`config.mk`:
```
export PLATFORM = ihp-sg13g2
export DESIGN_NAME = branch_resolver
export DESIGN_NICKNAME = d
export VERILOG_FILES = /design/src/rtl/branch_resolver.sv
export SDC_FILE = /design/constraint.sdc
export NUM_CORES = 1
export LEC_CHECK = 0
export ABC_AREA = 1
export BUFFER_PORTS_ARGS = -buffer_cell sg13g2_buf_4
export CAP_MARGIN = 10
export CORE_UTILIZATION = 53
export CTS_CLUSTER_SIZE = 6
export DETAILED_ROUTE_END_ITERATION = 16
export GPL_TIMING_DRIVEN = 0
export PLACE_DENSITY_LB_ADDON = 0.05
export SLEW_MARGIN = 20
export SYNTH_ARGS = -nofsm -noshare
export SYNTH_HDL_FRONTEND = slang
export SYNTH_SLANG_ARGS = --single-unit
```
`constraint.sdc`:
```
create_clock -name clock -period 3.05 [get_ports clock]
set_clock_uncertainty 0.2 [all_clocks]
set_input_delay 0.305 -clock clock [delete_from_list [all_inputs] [get_ports clock]]
set_output_delay 0.305 -clock clock [all_outputs]
set_load 0.05 [all_outputs]
```
`src/rtl/branch_resolver.sv`:
```
// branch_resolver: buffers completed branches, issues one oldest-first resolution per cycle and squashes on mispredict.
module branch_resolver #(
  parameter int B_MASK_WIDTH = 4,
  parameter int NUM_BR_FU    = 2,
  parameter int BUF_DEPTH    = 4
) (
  input  logic                                     clock,
  input  logic                                     reset,
  input  logic [NUM_BR_FU-1:0]                     ex_valid,
  input  logic [NUM_BR_FU-1:0][B_MASK_WIDTH-1:0]   ex_self_bit,
  input  logic [NUM_BR_FU-1:0][B_MASK_WIDTH-1:0]   ex_dep_mask,
  input  logic [NUM_BR_FU-1:0]                     ex_taken,
  input  logic [NUM_BR_FU-1:0][31:0]               ex_target,
  input  logic [NUM_BR_FU-1:0]                     ex_pred_taken,
  input  logic [NUM_BR_FU-1:0][31:0]               ex_pred_target,
  output logic                                     br_ready,
  output logic [B_MASK_WIDTH-1:0]                  b_mm_resolve,
  output logic                                     b_mm_mispred
);
  typedef logic [B_MASK_WIDTH-1:0] mask_t;
  logic [BUF_DEPTH-1:0] vld, vld_n, sel, mis_q, mis_n;
  mask_t self_q [BUF_DEPTH];
  mask_t dep_q  [BUF_DEPTH];
  mask_t self_n [BUF_DEPTH];
  mask_t dep_n  [BUF_DEPTH];
  mask_t pend, s_bit, sq, clr;
  logic s_mis, placed;
  logic [NUM_BR_FU-1:0] in_mis;
  int cnt;
  always_comb begin
    pend = '0;
    cnt = 0;
    for (int i = 0; i < BUF_DEPTH; i++) begin
      pend |= vld[i] ? self_q[i] : '0;
      cnt += vld[i] ? 1 : 0;
    end
    sel = '0;
    s_bit = '0;
    s_mis = 1'b0;
    for (int i = 0; i < BUF_DEPTH; i++)
      if (vld[i] && (dep_q[i] & pend) == '0 && sel == '0) begin
        sel[i] = 1'b1;
        s_bit = self_q[i];
        s_mis = mis_q[i];
      end
    // S is the branch issuing at this edge, C the one already on the outputs
    sq  = (s_mis ? s_bit : '0) | (b_mm_mispred ? b_mm_resolve : '0);
    clr = (s_mis ? '0 : s_bit) | (b_mm_mispred ? '0 : b_mm_resolve);
    for (int i = 0; i < BUF_DEPTH; i++) begin
      vld_n[i]  = vld[i] && !sel[i] && (dep_q[i] & sq) == '0;
      self_n[i] = self_q[i];
      dep_n[i]  = dep_q[i] & ~clr;
      mis_n[i]  = mis_q[i];
    end
    placed = 1'b0;
    for (int f = 0; f < NUM_BR_FU; f++) begin
      in_mis[f] = (ex_taken[f] != ex_pred_taken[f]) || (ex_taken[f] && ex_target[f] != ex_pred_target[f]);
      placed = 1'b0;
      if (ex_valid[f] && (ex_dep_mask[f] & sq) == '0)
        for (int j = 0; j < BUF_DEPTH; j++)
          if (!placed && !vld_n[j]) begin
            vld_n[j]  = 1'b1;
            self_n[j] = ex_self_bit[f];
            dep_n[j]  = ex_dep_mask[f] & ~clr;
            mis_n[j]  = in_mis[f];
            placed    = 1'b1;
          end
    end
  end
  assign br_ready = cnt + NUM_BR_FU <= BUF_DEPTH;
  always_ff @(posedge clock or posedge reset) begin
    if (reset) begin
      vld          <= '0;
      b_mm_resolve <= '0;
      b_mm_mispred <= 1'b0;
    end else begin
      vld          <= vld_n;
      b_mm_resolve <= s_bit;
      b_mm_mispred <= s_mis;
    end
  end
  always_ff @(posedge clock) begin
    self_q <= self_n;
    dep_q  <= dep_n;
    mis_q  <= mis_n;
  end
  a_mispred_needs_resolve: assert property (@(posedge clock) disable iff (reset) b_mm_mispred |-> b_mm_resolve != '0);
  for (genvar f = 0; f < NUM_BR_FU; f++) begin : g_chk
    a_ready:  assert property (@(posedge clock) disable iff (reset) ex_valid[f] |-> br_ready);
    a_onehot: assert property (@(posedge clock) disable iff (reset) ex_valid[f] |-> $onehot(ex_self_bit[f]));
    a_dup:    assert property (@(posedge clock) disable iff (reset) ex_valid[f] |-> (ex_self_bit[f] & pend) == '0);
    for (genvar j = f + 1; j < NUM_BR_FU; j++) begin : g_pair
      a_dup_in: assert property (@(posedge clock) disable iff (reset)
        (ex_valid[f] && ex_valid[j]) |-> (ex_self_bit[f] & ex_self_bit[j]) == '0);
    end
  end
endmodule

```
==> reports/metrics.cfg, run 1 <==
[status]
status=finished, final reports clean

[global_routing]
grt_pass1_wl_um=30610
antenna_found_initial=0
overflow=0
grt_use_total_pct=12.15
grt_max_degree=9
grt_pass1_vias=4575

[clock_tree]
htree_levels=3
insertion_delay_ps=230
cts_buffer_depth=2
numCtsBuffers=9
clock-sinks=45
path_clk_slew_ps=50
cts_hold_buf=0
root_buffer=buf_4
cts_tree=built

[worst_setup_path]
r2r-start=vld[2]$_DFF_PP0_
rr_worst_depth=26
path_common_cell=nand2_2
cp.required_ps=2950
cp-start-kind=flip-flop
rrSetupSlack_ps=260
worstSetupEndpoint=dep_q[2]$_DFF_P_
r2r_end=dep_q[2]$_DFF_P_
slowest_delay_ps=190
setup.worst_path.start=vld[2]$_DFF_PP0_
cp_max_fo=8
crit_slowest_cell=dfrbpq_1
path_class=reg -> reg
end_kind=flip-flop
worstPathArrival_ps=2690

[synthesis]
yosys.area.top_type_share_pct=30.88
synth_top_cells_by_area=dfrbpq_1 31%, nand2_1 13%, nand3_1 5.5%
synth.avg_cell_area_um2=12.02
yosysSeqAreaShare_pct=30.88
yosysUniqueCellTypes=30
postSynthCellCount=594
synth_area_leader_cell=dfrbpq_1
netlist_area_um2=7140
ys_warn_count=1
ys_ff_latch=45

[placed_design]
pre_cts_ws_ps=221.6
port_buffers=157
dp_hpwl_um=17370
gp_congestion=0.6167

[min_path]
holdPathStages=3
hold_path.class=in -> reg

[pwr]
power.leakage_nw=269.1
worst_ir_drop_vdd_mv=15.71
powerDensity_nw_per_um2=364.5

[finish]
layout_common_cells=168 x buf_4, 127 x nand2_1, 62 x inv_1, 45 x dfrbpq_1, 43 x nand3_1
layout.nets=958
final_common_cell=buf_4
drive_gt1_share_pct=29.99
antenna_cells=0
area_delta_synth_final_pct=38.58

[routing]
firstDrtPassIters=5
drc=0
drt_iter0_drc=342
route.vias.total=4581
vias_per_cell=5.677
drt-metal2-wl_um=9462
dr_wl_metal3_um=9415
totalWireLength_um=20040
metal4_length_um=1101
ant_nets=0
wl_per_cell_um=24.83

[sta]
holdWs_ps=79.25
tightest_slew_ps=260.9
slew_headroom_pct=89.60
fin_ws_ps=257.0
setup_viol=0
period_needed_ps=2793
drv_fanout=0
min_period_over_period_pct=91.57
slew_viol_final=0
fmax_mhz=358.0
hold_viol_final=0
rsz0062_at_grt=no
tns_ps=0

[die]
dieHeight_um=151.1
start_util_pct=54.43
pin_count=158
die-width_um=151.1
rows=30
nWellTaps=0
coreArea_um2=13120
die_area_um2=22820

[run]
drv_cap=0

==> report_power, final <==
group	switching (mW)	total [mW]	internal, mW
registers	0.132	1.31	1.18
logic	1.29	2.05	0.760
clock network	0.135	0.247	0.112
==> sequential cells by signal, summed over array words and instances (netlist names) <==
| signal | flops |
|---|---|
| self_q | 16 |
| b_mm_resolve | 4 |
| b_mm_mispred | 1 |
| vld | 4 |
| dep_q | 16 |
| mis_q | 4 |
==> through the flow <==
step           util [%]  instances  total power [mW]  area (um^2)
5_1_grt           75.42        807             3.857         9894
2_1_floorplan         -        629             2.680         7394
4_1_cts           75.24        805             3.563         9870
6_report          75.42        807             3.606         9894
3_5_place_dp      74.12        793             3.313         9723
3_3_place_gp      73.73        786             3.223         9673
==> synthesized netlist by cell type <==
| cell | n |
|---|---|
| xnor2_1 | 23 |
| buf_1 | 3 |
| nor3_1 | 16 |
| a22oi_1 | 16 |
| tiehi | 1 |
| nor2b_2 | 7 |
| inv_4 | 2 |
| nor2b_1 | 33 |
| inv_2 | 4 |
| inv_1 | 59 |
| nor2_2 | 18 |
| nand3_1 | 43 |
| a21oi_1 | 36 |
| nand3b_1 | 1 |
| a221oi_1 | 1 |
| buf_8 | 4 |
| o21ai_1 | 31 |
| nand2_2 | 32 |
| xor2_1 | 13 |
| a21oi_2 | 1 |
| and3_1 | 1 |
| a21o_1 | 3 |
| buf_4 | 2 |
| dfrbpq_1 | 45 |
| nand2b_1 | 18 |
| nor4_1 | 9 |
| nor2_1 | 34 |
| nand2_1 | 127 |
| buf_2 | 2 |
| nand4_1 | 9 |
==> what timing repair did <==
item,in CTS,in global routing
resized for setup,0,4
setup endpoints to repair,0,15
setup buffers,0,2
==> worst max-delay path: cells and delay by family (launching register included) <==
kind                   cells  cell delay, ps
DFF                        1             190
and+or+nand+nor           21            1800
AOI/OAI and AO/OA          1              50
buffers and inverters      4             400
==> metal layers <==
metal   GRT usage [%]  up-vias  share of wire [%]
Metal1              -     2361                  -
Metal5              0        -               0.30
Metal2          29.08     2024                 47
Metal3          20.29      188                 47
Metal4         0.1827        8                5.5
==> how the worst min path moves through the flow <==
| stage | to | slack (ps) | startpoint |
|---|---|---|---|
| CTS | vld[0]$_DFF_PP0_ | 70 | reset |
| finish | self_q[13]$_DFF_P_ | 80 | ex_self_bit[5] |
| detailed placement | mis_q[1]$_DFF_P_ | 100 | mis_q[1]$_DFF_P_ |
| global route | vld[0]$_DFF_PP0_ | 60 | reset |
| floorplan | mis_q[3]$_DFF_P_ | 80 | mis_q[3]$_DFF_P_ |
| global placement | mis_q[1]$_DFF_P_ | 90 | mis_q[1]$_DFF_P_ |
==> layout make-up <==
| cell class | instances | area [um^2] |
|---|---|---|
| plain buffers | 11 | 163.3 |
| clock buffers | 9 | 130.6 |
| clock inverters | 3 | 16.33 |
| fillers | 657 | 3224 |
| inverters | 65 | 372.0 |
| multi-input cells | 472 | 4396 |
| flip-flops and latches | 45 | 2205 |
| tie cells | 36 | 261.3 |
| repair buffers | 166 | 2350 |
==> kinds of logic (layout without fill, tap and decap cells) <==
family	count (synthesis)	after routing	synth area share (%)
buffers and inverters	76	254	7.497
xor gates and xnor gates	36	36	7.320
and+or+nand+nor	348	348	42.32
DFF	45	45	30.88
AOI/OAI and AO/OA	88	88	11.89
other	1	36	0.1017
Power figures use the tool's default switching activity.
==> run 2: changes to the inputs <==
- CORE_UTILIZATION: 53 -> 57
- SKIP_CTS_REPAIR_TIMING: unset -> 1
- SLEW_MARGIN: 20 -> unset
- clock period: 3.05 -> 3.3 ns (I/O delays scaled with it)
==> run 2 against run 1 <==
Compared with the run above:
- worst setup slack improved by 72 ps
- cell area fell by 0.24%
- first-iteration DRC count rose by 33%
- via count is 3.6% higher
- sequential power is 8% lower
- die area shrank 5.4%
- critical path depth is 2 lower
- total power is 7.9% lower
- core utilization up 5.4 points
- routed wire length rose by 1.8%
==> reports/metrics.cfg, run 2 (synthesis results as in run 1) <==
[clock_tree]
path_clk_slew_ps=50  ; about the same
numCtsBuffers=9  ; unchanged
cts_buffer_depth=2  ; unchanged
insertion_delay_ps=230  ; about the same
cts_tree=built  ; unchanged
clock-sinks=45  ; unchanged
root_buffer=buf_4  ; unchanged
htree_levels=3  ; unchanged

[global_routing]
grt_max_degree=9  ; unchanged
grtUsagemetal3_pct=19.75  ; was 20.29%
grt_pass1_wl_um=31250  ; was 30610 um
metal2_usage_pct=32.80  ; was 29.08%
grt_use_total_pct=12.81  ; was 12.15%
overflow=0  ; unchanged
grt_pass1_vias=4711  ; was 4575
grt_util_metal4_pct=0.3003  ; was 0.1827%
antenna_found_initial=0  ; unchanged
busiest_layer=Metal2  ; unchanged

[sta]
slew_headroom_pct=89.82  ; was 89.60%
drv_fanout=0  ; unchanged
tightest_slew_ps=255.4  ; was 260.9 ps
fmax_mhz=336.6  ; was 358.0 MHz
setup_viol=0  ; unchanged
hold_viol_final=0  ; unchanged
period_needed_ps=2971  ; was 2793 ps
min_period_over_period_pct=90.03  ; was 91.57%
rsz0062_at_grt=no  ; unchanged
slew_viol_final=0  ; unchanged
tns_ps=0  ; unchanged

[finish]
reg.largest.list=dep_q (16), self_q (16)  ; unchanged
final_cell_area_um2=9870  ; was 9894 um^2
antenna_cells=0  ; unchanged
drive_gt1_share_pct=29.57  ; was 29.99%
num-fill-cells=523  ; was 657
final_cells=805  ; was 807
layout_common_cells=168 x buf_4, 127 x nand2_1, 62 x inv_1, 45 x dfrbpq_1, 43 x nand3_1  ; unchanged
final_common_cell=buf_4  ; unchanged
layout.nets=956  ; was 958
area_delta_synth_final_pct=38.25  ; was 38.58%

[routing]
drc=0  ; unchanged
drt_iter0_drc=456  ; was 342
vias_per_cell=5.896  ; was 5.677
route.vias.total=4746  ; was 4581
wl_per_cell_um=25.34  ; was 24.83 um
totalWireLength_um=20400  ; was 20040 um
ant_nets=0  ; unchanged
firstDrtPassIters=5  ; unchanged

[worst_setup_path]
worst-path-buf-inv=4  ; unchanged
cp-start-kind=flip-flop  ; unchanged
end_kind=flip-flop  ; unchanged
rrSetupSlack_ps=330  ; was 260 ps
worstPathCellList=buf_8 > nand2_1 > nand2_2 > nor2_2 > nor2_1 > nor2_2 > nand3_1 > buf_4 > nand2_2 > nor3_1 > nor2_1 > nand2_1 > nand2_2 > nand2_2 > a21oi_2 > nand3_1 > nor2_2 > nor2b_2 > nor2_2 > nand2_2 > buf_8 > buf_1 > nand3_1 > nand2_1
cp.required_ps=3220  ; was 2950 ps
cp_max_fo=8  ; unchanged
r2r_end=self_q[2]$_DFF_P_  ; was dep_q[2]$_DFF_P_
path_common_cell=nand2_2  ; unchanged
slowest_delay_ps=220  ; was 190 ps
crit_slowest_cell=nand3_1  ; was dfrbpq_1
rr_worst_depth=24  ; was 26
worstPathArrival_ps=2890  ; was 2690 ps
path_class=reg -> reg  ; unchanged
r2r-start=vld[0]$_DFF_PP0_  ; was vld[2]$_DFF_PP0_
cp_top_family=simple AND/OR/NAND/NOR gates  ; unchanged

[min_path]
hold_start=ex_self_bit[6]  ; was ex_self_bit[5]
hold-path-endpoint=self_q[14]$_DFF_P_  ; was self_q[13]$_DFF_P_
hold_path.class=in -> reg  ; unchanged
holdPathStages=3  ; unchanged

[status]
status=finished, final reports clean  ; unchanged

[die]
pin_count=158  ; unchanged
nWellTaps=0  ; unchanged
die_area_um2=21590  ; was 22820 um^2
start_util_pct=58.49  ; was 54.43%
rows=29  ; was 30
dieHeight_um=146.9  ; was 151.1 um
die-width_um=146.9  ; was 151.1 um
coreArea_um2=12210  ; was 13120 um^2

[pwr]
p_seq_share_pct=36.5  ; was 36.3%
powerDensity_nw_per_um2=336.7  ; was 364.5 nW/um^2
p_clk_share_pct=6.8  ; about the same
switching_power_mw=1.437  ; was 1.557 mW
swShare_pct=43.25  ; was 43.18%
worst_ir_drop_vdd_mv=7.454  ; was 15.71 mV
p_int_mw=1.886  ; was 2.049 mW
power.leakage_nw=228.2  ; was 269.1 nW
pwr-share-comb_pct=56.8  ; was 56.9%

[run]
drv_cap=0  ; unchanged

[placed_design]
dp_hpwl_um=17720  ; was 17370 um
dp.cells=793  ; unchanged
gp_congestion=0.6084  ; was 0.6167
placed_area_um2=9723  ; unchanged
port_buffers=157  ; unchanged

## run 2: final cells by class
type | count | area (um^2) | share of cell area [%]
clock inverters | 3 | 16.33 | 0.1654
plain buffers | 11 | 163.3 | 1.654
repair buffers | 164 | 2330 | 23.60
tie cells | 36 | 261.3 | 2.647
flip-flops and latches | 45 | 2205 | 22.33
inverters | 65 | 372.0 | 3.768
clock buffers | 9 | 130.6 | 1.324
multi-input cells | 472 | 4393 | 44.50
## run 2: metal layers
metal / routed length, um / up-vias
Metal2: 10050 / 2122
Metal3: 8993 / 259
Metal1: - / 2354
Metal5: 48 / -
Metal4: 1307 / 11
## run 2: through the flow
stage	hold WS, ps	total power, mW	utilization, %	worst slack [ps]
detailed placement	98.01	3.061	79.65	414.0
global placement	89.14	2.957	79.24	709.1
finish	101.2	3.323	80.86	329.0
floorplan	76.11	2.477	-	1103
CTS	91.89	3.291	80.86	396.6
global route	89.86	3.551	80.86	94.10
## run 2: power groups by stage
stage	combinational [mW]	sequential [mW]	clock, mW
2_1_floorplan	1.27	1.21	0
3_3_place_gp	1.75	1.21	0
3_5_place_dp	1.84	1.22	0
4_1_cts	1.85	1.21	0.228
5_1_grt	2.07	1.23	0.250
6_report	1.89	1.21	0.225
## run 2: worst max path at each step
stage / start / endpoint / slack (ps) / depth (start not counted)
2_1_floorplan: vld[1]$_DFF_PP0_ / self_q[1]$_DFF_P_ / 1100 / 23
3_5_place_dp: vld[0]$_DFF_PP0_ / self_q[2]$_DFF_P_ / 410 / 24
6_report: vld[0]$_DFF_PP0_ / self_q[2]$_DFF_P_ / 330 / 24
5_1_grt: vld[0]$_DFF_PP0_ / dep_q[2]$_DFF_P_ / 90 / 24
4_1_cts: vld[0]$_DFF_PP0_ / self_q[2]$_DFF_P_ / 400 / 24
3_3_place_gp: vld[1]$_DFF_PP0_ / mis_q[2]$_DFF_P_ / 710 / 23
## run 2: worst register-to-register path: stages, from the launching register on
cell      delay (ps)
dfrbpq_1         190
buf_8             90
nand2_1           50
nand2_2           60
nor2_2           120
nor2_1            70
nor2_2            60
nand3_1          110
buf_4            130
nand2_2           90
nor3_1            60
nor2_1            70
nand2_1          130
nand2_2           70
nand2_2          140
a21oi_2           90
nand3_1          220
nor2_2           120
nor2b_2          190
nor2_2            70
nand2_2           80
buf_8             90
buf_1            180
nand3_1          120
nand2_1           60
